==> src/rtl/platform_host_sequencer.sv <==
// Host-side load/run sequencer: streams an image into the platform ROM, pulses platform reset, then feeds operands and captures results.
// Latency: first ROM write 1 cycle after LOAD entry; din_req->din_rdy 1 cycle; dout_rdy rise->res_valid 1 cycle; last capture->done 1 cycle.
// Backpressure: op_ready drops when the operand FIFO is full or in reset; din_req with an empty FIFO simply waits.
//
// Ports:
//   clk, rst            single clock, synchronous active-low reset
//   start               begin load/run (accepted only in IDLE/DONE)
//   img_addr/img_data   synchronous image-memory read port (data one cycle after address)
//   sw_addr/sw_din/we_n platform program-ROM write port; mode=1 while loading
//   prst                platform reset pulse
//   op_data/op_valid/op_ready  operand enqueue
//   din/din_rdy/din_req 4-phase operand handshake to the platform
//   dout/dout_rdy       platform result, captured on the rising edge of dout_rdy
//   res_data/res_valid  captured result, one-cycle pulse
//   busy/done/timeout   sequence status

module platform_host_sequencer_fifo #(
    parameter int WIDTH = 32,
    parameter int DEPTH = 4
) (
    input  logic             clk,
    input  logic             rst,
    input  logic             clr,
    input  logic             push_vld,
    output logic             push_rdy,
    input  logic [WIDTH-1:0] push_dat,
    input  logic             pop_rdy,
    output logic             pop_vld,
    output logic [WIDTH-1:0] pop_dat
);
    // Generic single-clock FIFO, no bypass.
    // Latency: a pushed word is visible at the head on the next cycle.
    // Backpressure: push_rdy low when full or held in reset; push and pop may coincide.

    localparam int PTR_W = $clog2(DEPTH);

    logic [WIDTH-1:0] mem [DEPTH];
    logic [PTR_W:0]   wr_ptr;
    logic [PTR_W:0]   rd_ptr;
    logic             full;
    logic             empty;
    logic             do_push;
    logic             do_pop;

    // Extra pointer bit distinguishes full from empty when the indices match.
    assign empty    = (wr_ptr == rd_ptr);
    assign full     = (wr_ptr[PTR_W] != rd_ptr[PTR_W]) &&
                      (wr_ptr[PTR_W-1:0] == rd_ptr[PTR_W-1:0]);
    assign push_rdy = rst && !full;
    assign pop_vld  = !empty;
    assign pop_dat  = mem[rd_ptr[PTR_W-1:0]];
    assign do_push  = push_vld && push_rdy;
    assign do_pop   = pop_rdy && !empty;

    always_ff @(posedge clk) begin
        if (!rst || clr) begin
            wr_ptr <= '0;
            rd_ptr <= '0;
        end else begin
            if (do_push) begin
                wr_ptr <= wr_ptr + 1'b1;
            end
            if (do_pop) begin
                rd_ptr <= rd_ptr + 1'b1;
            end
        end
    end

    // Storage needs no reset; the pointers define what is valid.
    always_ff @(posedge clk) begin
        if (do_push) begin
            mem[wr_ptr[PTR_W-1:0]] <= push_dat;
        end
    end

endmodule

module platform_host_sequencer #(
    parameter int ADDR_W      = 14,
    parameter int ROM_DEPTH   = 16384,
    parameter int BYTE_W      = 8,
    parameter int DATA_W      = 32,
    parameter int FIFO_DEPTH  = 4,
    parameter int PRST_CYCLES = 1,
    parameter int N_RES       = 1,
    parameter int TIMEOUT     = 65535
) (
    input  logic              clk,
    input  logic              rst,
    input  logic              start,
    output logic [ADDR_W-1:0] img_addr,
    input  logic [BYTE_W-1:0] img_data,
    output logic [ADDR_W-1:0] sw_addr,
    output logic [BYTE_W-1:0] sw_din,
    output logic              we_n,
    output logic              mode,
    output logic              prst,
    input  logic [DATA_W-1:0] op_data,
    input  logic              op_valid,
    output logic              op_ready,
    output logic [DATA_W-1:0] din,
    output logic              din_rdy,
    input  logic              din_req,
    input  logic [DATA_W-1:0] dout,
    input  logic              dout_rdy,
    output logic [DATA_W-1:0] res_data,
    output logic              res_valid,
    output logic              busy,
    output logic              done,
    output logic              timeout
);

    typedef enum logic [2:0] {
        S_IDLE,
        S_LOAD,
        S_PRST,
        S_RUN,
        S_DONE
    } state_t;

    localparam logic [ADDR_W-1:0] LAST_ADDR = ADDR_W'(ROM_DEPTH - 1);
    localparam logic [31:0]       PRST_LAST = 32'(PRST_CYCLES - 1);
    localparam logic [31:0]       RES_LAST  = 32'(N_RES - 1);
    localparam logic [31:0]       TMO_LAST  = 32'(TIMEOUT - 1);
    localparam bit                TMO_EN    = (TIMEOUT != 0);

    state_t            state;
    logic [31:0]       prst_cnt;
    logic [31:0]       res_cnt;
    logic [31:0]       tmo_cnt;
    logic              dout_rdy_q;

    logic              start_acc;
    logic              fifo_vld;
    logic [DATA_W-1:0] fifo_dat;
    logic              fifo_pop;
    logic              capture;

    assign start_acc = start && ((state == S_IDLE) || (state == S_DONE));
    assign fifo_pop  = (state == S_RUN) && din_req && !din_rdy && fifo_vld;
    assign capture   = (state == S_RUN) && dout_rdy && !dout_rdy_q;

    // The image memory returns data one cycle after the address, which is
    // exactly the cycle the write is presented, so the data passes straight
    // through while a write is active and reads as zero otherwise.
    assign sw_din = we_n ? '0 : img_data;

    platform_host_sequencer_fifo #(
        .WIDTH (DATA_W),
        .DEPTH (FIFO_DEPTH)
    ) u_op_fifo (
        .clk      (clk),
        .rst      (rst),
        .clr      (start_acc),
        .push_vld (op_valid),
        .push_rdy (op_ready),
        .push_dat (op_data),
        .pop_rdy  (fifo_pop),
        .pop_vld  (fifo_vld),
        .pop_dat  (fifo_dat)
    );

    always_ff @(posedge clk) begin
        if (!rst) begin
            state      <= S_IDLE;
            img_addr   <= '0;
            sw_addr    <= '0;
            we_n       <= 1'b1;
            mode       <= 1'b0;
            prst       <= 1'b0;
            din        <= '0;
            din_rdy    <= 1'b0;
            res_data   <= '0;
            res_valid  <= 1'b0;
            busy       <= 1'b0;
            done       <= 1'b0;
            timeout    <= 1'b0;
            prst_cnt   <= '0;
            res_cnt    <= '0;
            tmo_cnt    <= '0;
            dout_rdy_q <= 1'b0;
        end else begin
            res_valid  <= 1'b0;
            dout_rdy_q <= dout_rdy;

            // Return-to-zero half of the operand handshake.
            if (din_rdy && !din_req) begin
                din_rdy <= 1'b0;
            end

            case (state)
                S_IDLE, S_DONE: begin
                    if (start) begin
                        state    <= S_LOAD;
                        img_addr <= '0;
                        we_n     <= 1'b1;
                        mode     <= 1'b1;
                        busy     <= 1'b1;
                        done     <= 1'b0;
                        timeout  <= 1'b0;
                        res_cnt  <= '0;
                        din_rdy  <= 1'b0;
                    end
                end

                S_LOAD: begin
                    if (!we_n && (sw_addr == LAST_ADDR)) begin
                        // The last word is being written this cycle.
                        state    <= S_PRST;
                        we_n     <= 1'b1;
                        mode     <= 1'b0;
                        prst     <= 1'b1;
                        prst_cnt <= '0;
                    end else begin
                        // Write follows the read address by one cycle; the
                        // read address parks on the last word instead of wrapping.
                        sw_addr <= img_addr;
                        we_n    <= 1'b0;
                        if (img_addr != LAST_ADDR) begin
                            img_addr <= img_addr + 1'b1;
                        end
                    end
                end

                S_PRST: begin
                    if (prst_cnt == PRST_LAST) begin
                        state   <= S_RUN;
                        prst    <= 1'b0;
                        tmo_cnt <= '0;
                    end else begin
                        prst_cnt <= prst_cnt + 32'd1;
                    end
                end

                S_RUN: begin
                    if (fifo_pop) begin
                        din     <= fifo_dat;
                        din_rdy <= 1'b1;
                    end
                    if (capture) begin
                        res_data  <= dout;
                        res_valid <= 1'b1;
                        res_cnt   <= res_cnt + 32'd1;
                    end

                    if (capture && (res_cnt == RES_LAST)) begin
                        state <= S_DONE;
                        busy  <= 1'b0;
                        done  <= 1'b1;
                    end else if (fifo_pop || capture) begin
                        tmo_cnt <= '0;
                    end else if (TMO_EN && (tmo_cnt == TMO_LAST)) begin
                        state   <= S_DONE;
                        busy    <= 1'b0;
                        done    <= 1'b1;
                        timeout <= 1'b1;
                    end else begin
                        tmo_cnt <= tmo_cnt + 32'd1;
                    end
                end

                default: begin
                    state <= S_IDLE;
                end
            endcase
        end
    end

endmodule
==> config.mk <==
export PLATFORM = ihp-sg13g2
export DESIGN_NAME = platform_host_sequencer
export DESIGN_NICKNAME = d
export VERILOG_FILES = /design/src/rtl/platform_host_sequencer.sv
export SDC_FILE = /design/constraint.sdc
export NUM_CORES = 1
export LEC_CHECK = 0
export ABC_CLOCK_PERIOD_IN_PS = 1500
export BUFFER_PORTS_ARGS = -buffer_cell sg13g2_buf_2
export CORE_MARGIN = 22
export CORE_UTILIZATION = 55
export DETAILED_ROUTE_END_ITERATION = 10
export GPL_TIMING_DRIVEN = 1
export PLACE_DENSITY = 0.79
export SYNTH_ARGS = -nofsm -noshare
export SYNTH_HDL_FRONTEND = slang
export SYNTH_SLANG_ARGS = --single-unit
==> constraint.sdc <==
create_clock -name clk -period 1.5 [get_ports clk]
set_input_delay 0.075 -clock clk [delete_from_list [all_inputs] [get_ports clk]]
set_output_delay 0.075 -clock clk [all_outputs]
set_load 0.005 [all_outputs]
* Word-level counts from Yosys, hierarchy flattened
Memories as Yosys holds them, arrays and structs flattened. A register that Yosys moved wholly into a read port is not among the register bits. Cells that the tools add are included. W data, S select, Z words.
Storage, ports and cells: output and inout bits 109, input port bits 78, bits in writable memories 128, register bits after elaboration 174, memories kept 1, word-level logic and storage cells 144
Memories:
- u_op_fifo.mem | depth 4, bits a word 32, read ports 1, clocked after Yosys merged registers in 1, write ports 1, RTL line 37 | logic [WIDTH-1:0] mem [DEPTH];
Cells by class: bitwise gates (word level) 1, equality and inequality tests 23, multiplexer cells 49, $add $sub $neg 6, reduce and logical (&&, ||, !) cells 46
Operators by type and width (number):
- $mux W32 | 8
- $pmux W32 S2 | 3
- $add A32 B1 Y32 const B | 3
- $logic_not A32 Y1 | 2
- $mux W14 | 3
- $eq A32 B16 Y1 const B | 1
- $pmux W14 S2 | 1
- $mux W1 | 19
- $mux W3 | 6
- $ne A2 B2 Y1 const B | 9
- $add A14 B1 Y14 const B | 1
- $eq A14 B14 Y1 const B | 1
- $ne A14 B14 Y1 const B | 1
- $pmux W1 S2 | 7
- $logic_and A1 B1 Y1 | 13
- $pmux W3 S4 | 1
- $reduce_and A3 Y1 | 4
- $reduce_and A4 Y1 | 3
- $reduce_and A2 Y1 | 5
- $reduce_and A5 Y1 | 2
- $logic_not A1 Y1 | 8
- $mux W8 | 1
- $reduce_bool A2 Y1 | 4
- $add A3 B1 Y3 const B | 2
- 13 further kinds | 17

* Logic depth before layout (Yosys ltp)
Gate-level depths: netlist (run 1).
depth in word-level cells 8, gate-level depth with buffers 12

* Modules after synthesis
A second synthesis (run 1) with hierarchy kept.
Second synthesis, totals: cells, all modules 1645, area, all modules 30783.0 um2
By module, submodules not included:
- platform_host_sequencer | sequential area each 9797.8 um2, instances 1, area each 19883.9 um2, cells an instance 1283
- platform_host_sequencer_fifo | sequential area each 6662.5 um2, instances 1, area each 10899.1 um2, cells an instance 362

* Worst setup path before layout (run 1)
OpenSTA, ideal clock, no wires.
path type register -> register, start reg prst_cnt[9], end reg tmo_cnt[8], buffers on the path 3, setup time 0.122 ns, cell stages (with the launch flop) 10, slack 0.113 ns, arrival 1.265 ns, data required time 1.378 ns, cells stage by stage dfrbpq_1 -> buf_2 -> nor4_1 -> and4_1 -> a21oi_1 -> a21o_1 -> buf_2 -> buf_4 -> nor3_1 -> mux2_1
On the way: cells in the longest elaborated chain, start to end 3
RTL lines:
- start: declaration | RTL line 128 | logic [31:0] prst_cnt;
- start signal: assignment | RTL line 231 | prst_cnt <= prst_cnt + 32'd1;
- $logic_not A32 Y1 | RTL line 226 | if (prst_cnt == PRST_LAST) begin
- $ne A2 B2 Y1 (no line)
- $reduce_and A4 Y1 (no line)
- end signal: assignment | RTL line 258 | tmo_cnt <= tmo_cnt + 32'd1;
- end: declaration | RTL line 130 | logic [31:0] tmo_cnt;
Every way passes these cells. A chain may end at the register's enable or synchronous reset.

* Final worst setup path (run 1)
start reg prst_cnt[8], end reg tmo_cnt[22]
The elaborated chain is that of the path after synthesis.

==> qor.yml, run 1 <==
status:
  run_status: "finished, final reports clean"
yosys:
  synthTopCellsByArea: "dfrbpq_1 (55%), mux2_1 (8.7%), nand2_1 (5.0%)"
  yosys_register_bits: 334
  post_synth_num_cell_types: 36
  part_of_the_yosys_area_used_for_sequential_elements_pct: 54.7
  synth.top_cell.area_share_pct: 54.7
  synthesis.area_sq_um: 29900
  yosysWarningCount: 1
  synthesis.instances: 1548
  synthDominantAreaCellType: "dfrbpq_1"
  postSynthAreaPerCell_sq_um: 19.3
clock_tree:
  clk_root_buffer_cell: "buf_8"
  tritoncts: "built"
  cts-buffers-inserted: 51
  cts-root-to-sink-buffers: 3
  cts.sink_count: 334
  htreeDepth: 3
  cts.clk_slew.worst_paths_ns: 0.03
  insertion_delay_ns: 0.32
routing:
  vias: 13438
  drt.antenna.violating_nets: 0
  drt_iter0_drc: 832
  average_routed_wire_per_standard_cell_microns: 26.5
  drt-total-wl_microns: 61400
  drc: 0
  route.detailed.vias_per_inst: 5.81
  drtPass1Iterations: 4
floorplan:
  die_area_sq_um: 76800
  row_count: 61
  die_w_microns: 277
  tap_cells: 0
  io_pins: 187
  chipHeight_microns: 277
  design.core.area_sq_um: 53700
  initial_core_util_pct: 55.7
final_layout:
  area_delta_synth_final_pct: 30.0
  final_layout_size_suffix_gt1_share_pct: 17.5
  number_of_fillers_in_the_final_layout: 2247
  layout_commonest_cell: "tiehi"
  insertedDiodeCount: 0
  layout.cells.most_common_list: "tiehi (334), dfrbpq_1 (327), buf_2 (247)"
  layout.nets: 2387
sta:
  worst-slew-pin-transition_ns: 0.402
  final.min_clock_period_ns: 1.49
  final.hold.worst_slack_ns: 0.0371
  setup_viol: 0
  finClkSkew_ns: 0.0143
  final.period_utilization_pct: 99.5
  timing.slew.headroom_pct: 84.0
  fmax_ghz: 0.670
  drv_slew: 0
  max_fanout_violation_count: 0
  finalHoldViolCount: 0
  setup_ws_ns: 0.00720
worst_setup_path:
  rr_startpoint: "prst_cnt[8]$_SDFFE_PN0P_"
  cpPeakStageDelay_ns: 0.26
  worst_setup_ep_type: "register"
  r2r_setup_slack_ns: 0.007
  timing.reg2reg.worst_path_depth: 8
  cp-startpoint: "prst_cnt[8]$_SDFFE_PN0P_"
  cp_data_arrival_time_ns: 1.68
  worst_ep_required_time_ns: 1.68
  r2r_end: "tmo_cnt[22]$_SDFFE_PN0P_"
  critical_path.cell_chain: "nor4_2 -> and4_2 -> a21oi_2 -> a21o_1 -> buf_8 -> buf_2 -> or3_1 -> a21oi_1"
  cp_max_fo: 8
  start_kind: "register"
  timing_worst_setup_path_type: "register to register"
  slowest_stage: "and4_2"
worst_hold_path:
  holdCritStartpoint: "rst"
  min_path_type: "input port to register"
  min_delay_path_depth: 3
  timing.hold.worst_endpoint: "state[0]$_SDFFE_PN0P_"
place:
  dp_hpwl_microns: 45600
  placement.io_buffers: 186
  gp_congestion: 0.512
  place_ws_ns: -0.0557
power_and_ir_drop:
  power.switching_uw: 4030
  p_total_uw: 23400
  internal-power_uw: 19400
  power.share.switching_pct: 17.2
  power.share.combinational_pct: 9.3
  seq_power_share_pct: 57.9
  power.leakage_uw: 1.21
  vdd.ir_drop.worst_mv: 28.4
  p_per_area_nw_per_um2: 603
  clock_power_share_pct: 32.7
flow_run:
  maxCapViolations: 0
global_routing:
  first_global_vias: 13760
  antenna_found_initial: 0
  grt_max_degree: 9
  grt_first_pass_wirelength_microns: 94500
  grt_util_all_layers_pct: 10.2
  gr-total-overflow: 0
critical path, delay by kind of cell (launching register included):
family	cells	cell delay (ns)
AND/OR/NAND/NOR	3	0.61
AO/OA/AOI/OAI	3	0.34
buffers and inverters	2	0.20
flip-flops	1	0.21
sequential cells by signal, summed over array words and instances (netlist names):
name / cells
u_op_fifo.rd_ptr: 3
prst_cnt: 32
din_rdy: 1
img_addr: 14
prst: 1
timeout: 1
state: 3
u_op_fifo.wr_ptr: 3
tmo_cnt: 32
res_valid: 1
busy: 1
done: 1
res_data: 32
dout_rdy_q: 1
sw_addr: 14
we_n: 1
din: 32
res_cnt: 32
u_op_fifo.mem: 128
mode: 1
cell usage after synthesis (all sizes together):
cell    instances
o21ai          58
and3           18
nand4          57
nor4           35
and2           37
nand2         207
mux2          143
nor2b          13
buf           132
dfrbpq        334
nand2b         15
a221oi          5
xnor2          22
a21o            8
or4             5
nor2           77
or3            36
nor3           17
or2             4
nand3          51
a22oi           8
inv            38
tiehi           1
and4           16
a21oi         155
mux4           32
xor2           13
nand3b         11
final cells by class:
class / count / area, sq um / share of cell area, %
Multi-Input combinational cell: 1043 / 12300 / 31.7
Tie cell: 334 / 2420 / 6.24
Sequential cell: 334 / 16400 / 42.1
Inverter: 38 / 207 / 0.532
Clock buffer: 57 / 2390 / 6.15
Clock inverter: 1 / 7.26 / 0.0187
Timing Repair Buffer: 507 / 5130 / 13.2
worst max-delay path by stage:
stage / endpoint / slack (ns) / cells past startpoint
detailed placement: tmo_cnt[22]$_SDFFE_PN0P_ / -0.06 / 8
finish: tmo_cnt[22]$_SDFFE_PN0P_ / 0.007 / 8
global placement: tmo_cnt[3]$_SDFFE_PN0P_ / -0.008 / 8
CTS: u_op_fifo.mem[1][1]$_DFFE_PP_ / 0.001 / 6
global route: tmo_cnt[10]$_SDFFE_PN0P_ / -0.06 / 8
floorplan: tmo_cnt[8]$_SDFFE_PN0P_ / 0.11 / 9
routing by layer:
| layer | wire length [microns] | vias up | track usage (%) |
|---|---|---|---|
| Metal5 | 75 | - | 0 |
| Metal4 | 2820 | 5 | 0.623 |
| Metal3 | 23800 | 368 | 14.6 |
| Metal2 | 34700 | 6126 | 27.2 |
| Metal1 | - | 6939 | - |
power by group through the flow:
stage / sequential, uW / clock (uW) / combinational [uW]
3_5_place_dp: 13700 / 0 / 1960
3_3_place_gp: 13600 / 0 / 1920
6_report: 13600 / 7680 / 2190
5_1_grt: 13600 / 8040 / 2380
4_1_cts: 13600 / 7730 / 2100
2_1_floorplan: 13500 / 0 / 1420
logic make-up after synthesis:
group / after synthesis / synth area share [%]
AO/OA/AOI/OAI: 234 / 7.43
AND/OR/NAND/NOR: 599 / 18.4
flip-flops: 334 / 54.7
other: 1 / 0.0243
buffers and inverters: 170 / 4.94
XOR/XNOR: 35 / 1.70
multiplexers: 175 / 12.8
repair_timing:
item / CTS / global route
gates resized for setup: 6 / 84
pin swaps: 1 / 37
hold buffers: 66 / 0
setup endpoints to repair: 29 / 198
setup buffers: 0 / 28
hold endpoints to repair: 162 / 0
stage by stage:
step / util, % / setup TNS, ns / instances / instance area (sq um)
floorplan: - / 0 / 1881 / 32300
global placement: 64.8 / -0.0634 / 2162 / 34800
detailed placement: 64.8 / -0.602 / 2162 / 34800
CTS: 71.3 / 0 / 2286 / 38300
global route: 72.4 / -1.04 / 2314 / 38900
finish: 72.4 / 0 / 2314 / 38900
Power figures use the tool's default switching activity.
==> inputs of run 2 (changes only) <==
Settings changed: ABC_AREA from default to 1, ABC_CLOCK_PERIOD_IN_PS 1500 to 1700.
Clock period 1.5 ns to 1.7 ns, I/O delays scaled along.
==> run 2 against run 1 <==
Net effect:
- largest power group unchanged
- non-clock buffer count grew 171
- final cell count grew 19%
- cell area grew 2.2%
- the run now ends with negative setup slack unresolved
- critical endpoint is now img_addr[5]$_SDFFE_PN0P_
- via count grew 14%
- power shrank 5.4%
==> qor.yml, run 2 <==
worst_setup_path:
  r2r_end: "img_addr[5]$_SDFFE_PN0P_"
  worstPathBufferInverterCount: 5  # +3
  cpPeakStageDelay_ns: 0.19  # -0.07 ns
  timing_worst_setup_path_type: "register to register"
  cp_max_fo: 3  # -5
  r2r_setup_slack_ns: -0.29  # -0.30 ns
  timing.critical_path.mode_cell: "nor2_2"
  critical_path.top_delay_family: "simple AND/OR/NAND/NOR gates"
  critical_path.cell_chain: "nand2_2 -> nor2_2 -> inv_2 -> nor2_2 -> inv_2 -> nor2_2 -> inv_2 -> nor2_2 -> inv_2 -> nor2_2 -> nand2_2 -> nor2_2 -> nand2_2 -> nor2_2 -> nand2_2 -> nor2_2 -> a21oi_2 -> nor2_2 -> buf_1 -> a21oi_2 -> nand2b_1 -> a21oi_2"
  start_kind: "register"
  slowest_stage: "dfrbpq_2"
  worst_setup_ep_type: "register"
  timing.reg2reg.worst_path_depth: 22  # +14
  worst_ep_required_time_ns: 1.89  # +0.21 ns
  rr_startpoint: "img_addr[0]$_SDFFE_PN0P_"
  cp_data_arrival_time_ns: 2.19  # +0.51 ns
sta:
  rsz_0062_raised_after_global_routing: "yes"
  finClkSkew_ns: 0.00999  # -0.00435 ns
  setup_viol: 55  # +55
  final.hold.worst_slack_ns: 0.0220  # -0.0152 ns
  timing.slew.headroom_pct: 86.5  # +2.5 points
  worst-slew-pin-transition_ns: 0.340  # -0.0626 ns
  finalHoldViolCount: 0  # unchanged
  drv_slew: 0  # unchanged
  final.period_utilization_pct: 117  # +18 points
  tns_setup_ns: -7.05  # -7.05 ns
  max_fanout_violation_count: 0  # unchanged
  final.min_clock_period_ns: 1.99  # +0.501 ns
  fmax_ghz: 0.502  # -25%
  setup_ws_ns: -0.294  # -0.301 ns
routing:
  vias: 15342  # +14%
  route.detailed.vias_per_inst: 5.57  # -4.1%
  average_routed_wire_per_standard_cell_microns: 23.3  # -12%
  drt.antenna.violating_nets: 0  # unchanged
  drt-total-wl_microns: 64100  # +4.4%
  drt_iter0_drc: 923  # +11%
  drtPass1Iterations: 5  # +1
  drc: 0  # unchanged
power_and_ir_drop:
  vdd.ir_drop.worst_mv: 14.6  # -49%
  power.leakage_uw: 0.987  # -19%
  p_total_uw: 22200  # -5.4%
  p_per_area_nw_per_um2: 558  # -7.4%
clock_tree:
  insertion_delay_ns: 0.32  # about the same
  cts-root-to-sink-buffers: 3  # unchanged
  cts.sink_count: 334  # unchanged
  cts.clk_slew.worst_paths_ns: 0.03  # about the same
  clk_root_buffer_cell: "buf_8"
  htreeDepth: 3  # unchanged
  tritoncts: "built"
  cts-buffers-inserted: 51  # unchanged
floorplan:
  row_count: 59  # -3.3%
  die_w_microns: 271  # -2.2%
  io_pins: 187  # unchanged
  initial_core_util_pct: 56.1  # +0.36 points
  design.core.area_sq_um: 50500  # -5.9%
  tap_cells: 0  # unchanged
  die_area_sq_um: 73400  # -4.4%
  chipHeight_microns: 271  # -2.2%
yosys:
  postSynthAreaPerCell_sq_um: 15.9  # -18%
  synth_commonest_cells: "dfrbpq_1 (334), o21ai_1 (223), inv_1 (215)"
  synthTopCellsByArea: "dfrbpq_1 (58%), o21ai_1 (7.1%), a21oi_1 (6.2%)"
  part_of_the_yosys_area_used_for_sequential_elements_pct: 57.8  # +3.0 points
  ys.flop_type: "dfrbpq_1"
  synth.most_common_cell: "dfrbpq_1"
  yosysWarningCount: 1  # unchanged
  synth.top_cell.area_share_pct: 57.8  # +3.0 points
  yosys_register_bits: 334  # unchanged
  synthDominantAreaCellType: "dfrbpq_1"
  synthesis.area_sq_um: 28300  # -5.3%
  synthesis.instances: 1781  # +15%
  post_synth_num_cell_types: 35  # -2.8%
place:
  gp_congestion: 0.519  # +1.4%
  dp_hpwl_microns: 43700  # -4.1%
  placement.io_buffers: 186  # unchanged
  place.detailed.instances: 2508  # +16%
status:
  run_status: "finished with violations"
  violated_checks: "negative setup slack"
final_layout:
  finish.cell_count_without_fillers: 2754  # +19%
  final_layout_size_suffix_gt1_share_pct: 20.6  # +3.0 points
  postLayoutCoreUtil_pct: 78.6  # +6.2 points
  layout_commonest_cell: "buf_1"
  area_delta_synth_final_pct: 40.1
  largest_register_ff_count: 128  # unchanged
  layout.cells.most_common_list: "buf_1 (359), tiehi (334), dfrbpq_1 (320)"
  layout.nets: 2827  # +18%
  insertedDiodeCount: 0  # unchanged
worst_hold_path:
  min_path_type: "input port to register"
  holdCritStartpoint: "op_data[19]"
  timing.hold.worst_endpoint: "u_op_fifo.mem[0][19]$_DFFE_PP_"
  min_delay_path_depth: 3  # unchanged
global_routing:
  first_global_vias: 14944  # +8.6%
  grt_util_all_layers_pct: 10.9  # +0.65 points
  gr-total-overflow: 0  # unchanged
  grt_first_pass_wirelength_microns: 97300  # +2.9%
  grt_max_degree: 9  # unchanged
  antenna_found_initial: 0  # unchanged
flow_run:
  maxCapViolations: 0  # unchanged
run 2: metrics by stage:
stage          instance area (sq um)  setup WS, ns
3_3_place_gp                   34100        -0.106
4_1_cts                        38700        -0.157
5_1_grt                        39700        -0.426
6_report                       39700        -0.294
2_1_floorplan                  30800        -0.190
3_5_place_dp                   34100        -0.173
run 2: cell type report:
| cell class | count | area, sq um |
|---|---|---|
| Multi-Input combinational cell | 1123 | 10800 |
| Timing Repair Buffer | 678 | 6390 |
| Sequential cell | 334 | 16400 |
| Fill cell | 1918 | 10800 |
| Tie cell | 334 | 2420 |
| Clock inverter | 1 | 7.26 |
| Inverter | 227 | 1330 |
| Clock buffer | 57 | 2390 |
run 2: timing repair:
action                     4_1_cts  5_1_grt
resized for setup               91      183
hold endpoints to repair        90        0
setup buffers                  130       59
hold buffers                    59        0
pin swaps                       47       81
setup endpoints to repair       83      154
run 2: cells by family after synthesis:
kind of cell / synth area share, %
simple gates: 19.1
compound gates: 15.4
flops: 57.8
buf+inv: 7.28
xor+xnor: 0.461
other cells: 0.0256
run 2: metal layers:
metal	up-vias	global-route usage [%]	routed length (microns)
Metal2	7001	30.1	37000
Metal3	545	15.0	23700
Metal1	7794	-	-
Metal4	2	0.124	3360
Metal5	-	0	0
run 2: power breakdown:
part | internal, uW | switching, uW
logic | 1400 | 1730
registers | 12000 | 334
clock network | 4470 | 2280
total | 17800 | 4340
run 2: worst max-delay path by stage:
stage                                        start                        end  slack, ns  cells past startpoint
final                     img_addr[0]$_SDFFE_PN0P_   img_addr[5]$_SDFFE_PN0P_      -0.29                     22
after global routing       res_cnt[0]$_SDFFE_PN0P_   res_cnt[31]$_SDFFE_PN0P_      -0.43                     18
after CTS                  sw_addr[7]$_SDFFE_PN0P_  prst_cnt[31]$_SDFFE_PN0P_      -0.16                     15
after detailed placement     state[0]$_SDFFE_PN0P_       din[29]$_SDFFE_PN0P_      -0.17                     12
after global placement     sw_addr[9]$_SDFFE_PN0P_  prst_cnt[31]$_SDFFE_PN0P_      -0.11                     15
after floorplan                  we_n$_SDFFE_PN1P_  prst_cnt[31]$_SDFFE_PN0P_      -0.19                     18
run 2: worst register-to-register path, stage delays in order, from the launching register on:
cell,delay (ns)
dfrbpq_2,0.19
nand2_2,0.07
nor2_2,0.07
inv_2,0.05
nor2_2,0.09
inv_2,0.05
nor2_2,0.08
inv_2,0.05
nor2_2,0.09
inv_2,0.05
nor2_2,0.07
nand2_2,0.07
nor2_2,0.08
nand2_2,0.08
nor2_2,0.10
nand2_2,0.07
nor2_2,0.08
a21oi_2,0.11
nor2_2,0.12
buf_1,0.11
a21oi_2,0.03
nand2b_1,0.10
a21oi_2,0.06
==> inputs of run 3 (changes only) <==
Settings changed: ABC_AREA 1 to default, BUFFER_PORTS_ARGS -buffer_cell sg13g2_buf_2 to -buffer_cell sg13g2_buf_4.
==> run 3 against run 2 <==
Net effect:
- the flow now finishes without violations
- sequential share of layout area increased by 1.1 points
- wire length decreased by 7.8%
- combinational power decreased by 40%
- clock skew increased by 0.0012 ns
- first-iteration DRC count decreased by 21%
- core utilization decreased by 6.7 points
- sequential power about the same
- register-to-register slack improved by 0.40 ns
- via count decreased by 16%
- critical endpoint is now tmo_cnt[19]$_SDFFE_PN0P_
- largest cell class unchanged
==> qor.yml, run 3 (synthesis gave the netlist of run 1 again) <==
final_layout:
  area_delta_synth_final_pct: 29.0
  number_of_fillers_in_the_final_layout: 2240  # +17%
  layout.nets: 2280  # -19%
  finish.cell_count_without_fillers: 2207  # -20%
  layout.cells.most_common_list: "dfrbpq_1 (334), tiehi (334), nand2_1 (206)"
  insertedDiodeCount: 0  # unchanged
  final_layout_size_suffix_gt1_share_pct: 13.9  # -6.7 points
  largest_register_ff_count: 128  # unchanged
clock_tree:
  insertion_delay_ns: 0.32  # about the same
  tritoncts: "built"
  clk_root_buffer_cell: "buf_8"
  cts.sink_count: 334  # unchanged
  cts-root-to-sink-buffers: 3  # unchanged
  cts-buffers-inserted: 51  # unchanged
  htreeDepth: 3  # unchanged
  cts.clk_slew.worst_paths_ns: 0.03  # about the same
floorplan:
  tap_cells: 0  # unchanged
  design.core.area_sq_um: 53700  # +6.2%
  die_w_microns: 277  # +2.3%
  io_pins: 187  # unchanged
  die_area_sq_um: 76800  # +4.6%
  initial_core_util_pct: 55.7  # -0.36 points
  chipHeight_microns: 277  # +2.3%
  row_count: 61  # +3.4%
worst_setup_path:
  timing_worst_setup_path_type: "register to register"
  critical_path.top_delay_family: "simple AND/OR/NAND/NOR gates"
  cp_max_fo: 8  # +5
  critical_path.cell_chain: "nor4_1 -> and4_2 -> a21oi_1 -> a21o_1 -> buf_8 -> buf_1 -> or3_1 -> a21oi_1"
  worst_ep_required_time_ns: 1.89  # about the same
  slowest_stage: "and4_2"
  worst_setup_ep_type: "register"
  cp_data_arrival_time_ns: 1.78  # -0.41 ns
  worstPathBufferInverterCount: 2  # -3
  start_kind: "register"
  cpPeakStageDelay_ns: 0.25  # +0.06 ns
  timing.critical_path.mode_cell: "a21oi_1"
global_routing:
  grt_util_all_layers_pct: 9.95  # -0.93 points
  grt_max_degree: 9  # unchanged
  first_global_vias: 13345  # -11%
  grt_first_pass_wirelength_microns: 92200  # -5.2%
  gr-total-overflow: 0  # unchanged
  antenna_found_initial: 0  # unchanged
sta:
  fmax_ghz: 0.628  # +25%
  max_fanout_violation_count: 0  # unchanged
  drv_slew: 0  # unchanged
  finalHoldViolCount: 0  # unchanged
  final.min_clock_period_ns: 1.59  # -0.400 ns
  rsz_0062_raised_after_global_routing: "no"
  worst-slew-pin-transition_ns: 0.433  # +0.0936 ns
  timing.slew.headroom_pct: 82.7  # -3.7 points
  finClkSkew_ns: 0.0112  # +0.00119 ns
  tns_setup_ns: 0  # +7.05 ns
  setup_viol: 0  # -100%
  setup_ws_ns: 0.106  # +0.400 ns
  final.period_utilization_pct: 93.7  # -24 points
power_and_ir_drop:
  power.leakage_uw: 1.23  # +25%
  power.share.combinational_pct: 9.1  # -5.0 points
  power.share.switching_pct: 17.2  # -2.4 points
  vdd.ir_drop.worst_mv: 8.67  # -40%
  internal-power_uw: 17100  # -3.8%
  seq_power_share_pct: 58.0  # +2.6 points
  power.switching_uw: 3550  # -18%
  clock_power_share_pct: 32.9  # +2.4 points
  p_per_area_nw_per_um2: 536  # -3.9%
routing:
  drt_iter0_drc: 729  # -21%
  drc: 0  # unchanged
  drt-total-wl_microns: 59100  # -7.8%
  route.detailed.vias_per_inst: 5.87  # +5.3%
  drtPass1Iterations: 5  # unchanged
  vias: 12951  # -16%
  drt.antenna.violating_nets: 0  # unchanged
  average_routed_wire_per_standard_cell_microns: 26.8  # +15%
place:
  gp_congestion: 0.510  # -1.8%
  dp_hpwl_microns: 44000  # +0.70%
  place.detailed.instances: 2079  # -17%
  placement.io_buffers: 186  # unchanged
  place_ws_ns: 0.111  # +0.284 ns
flow_run:
  maxCapViolations: 0  # unchanged
status:
  run_status: "finished, final reports clean"
worst_hold_path:
  min_path_type: "input port to register"
==> run 3: worst reg2reg max path, stage by stage (launching register included) <==
cell and delay [ns]:
dfrbpq_1 0.20, nor4_1 0.22, and4_2 0.25, a21oi_1 0.12
a21o_1 0.19, buf_8 0.10, buf_1 0.14, or3_1 0.17
a21oi_1 0.08
==> run 3: per-layer routing <==
layer / GRT usage (%) / vias to the layer above / wire length, microns
Metal1: - / 6715 / -
Metal5: 0 / - / 0
Metal3: 14.4 / 336 / 23500
Metal4: 0.370 / 0 / 2160
Metal2: 26.4 / 5900 / 33400
==> run 3: worst paths after layout <==
path                        startpoint                        end  cells after the start  slack [ns]
max          prst_cnt[21]$_SDFFE_PN0P_   tmo_cnt[19]$_SDFFE_PN0P_                      8        0.11
min                                rst  prst_cnt[15]$_SDFFE_PN0P_                      4        0.03
max reg2reg  prst_cnt[21]$_SDFFE_PN0P_   tmo_cnt[19]$_SDFFE_PN0P_                      8        0.11
min reg2reg   res_data[0]$_SDFFE_PN0P_   res_data[0]$_SDFFE_PN0P_                      2        0.30
==> run 3: area by class of cell <==
type	count	area, sq um	share of cell area, %
Multi-Input combinational cell	1043	12100	31.4
Inverter	38	207	0.536
Clock buffer	57	2390	6.20
Timing Repair Buffer	400	5050	13.1
Tie cell	334	2420	6.28
Clock inverter	1	7.26	0.0188
Sequential cell	334	16400	42.4
==> run 3: stage by stage <==
| step | total power (uW) | hold WS, ns | util (%) | instance area, sq um |
|---|---|---|---|---|
| 2_1_floorplan | 13200 | 0.172 | - | 32300 |
| 3_3_place_gp | 13700 | 0.256 | 65.2 | 35000 |
| 3_5_place_dp | 13800 | 0.259 | 65.2 | 35000 |
| 4_1_cts | 20700 | 0.0179 | 71.6 | 38500 |
| 5_1_grt | 21200 | 0.0146 | 71.9 | 38600 |
| 6_report | 20700 | 0.0331 | 71.9 | 38600 |
==> run 3: what timing repair did <==
item,in CTS,in global routing
hold buffers,66,0
gates resized for setup,0,10
setup buffers,0,4
hold endpoints to repair,162,0
setup endpoints to repair,0,41
==> run 3: power groups by stage <==
stage | combinational, uW | clock [uW] | sequential, uW
after floorplan | 1250 | 0 | 12000
after global placement | 1700 | 0 | 12000
after CTS | 1860 | 6840 | 12000
final | 1880 | 6810 | 12000
after global routing | 2060 | 7100 | 12000
after detailed placement | 1740 | 0 | 12100
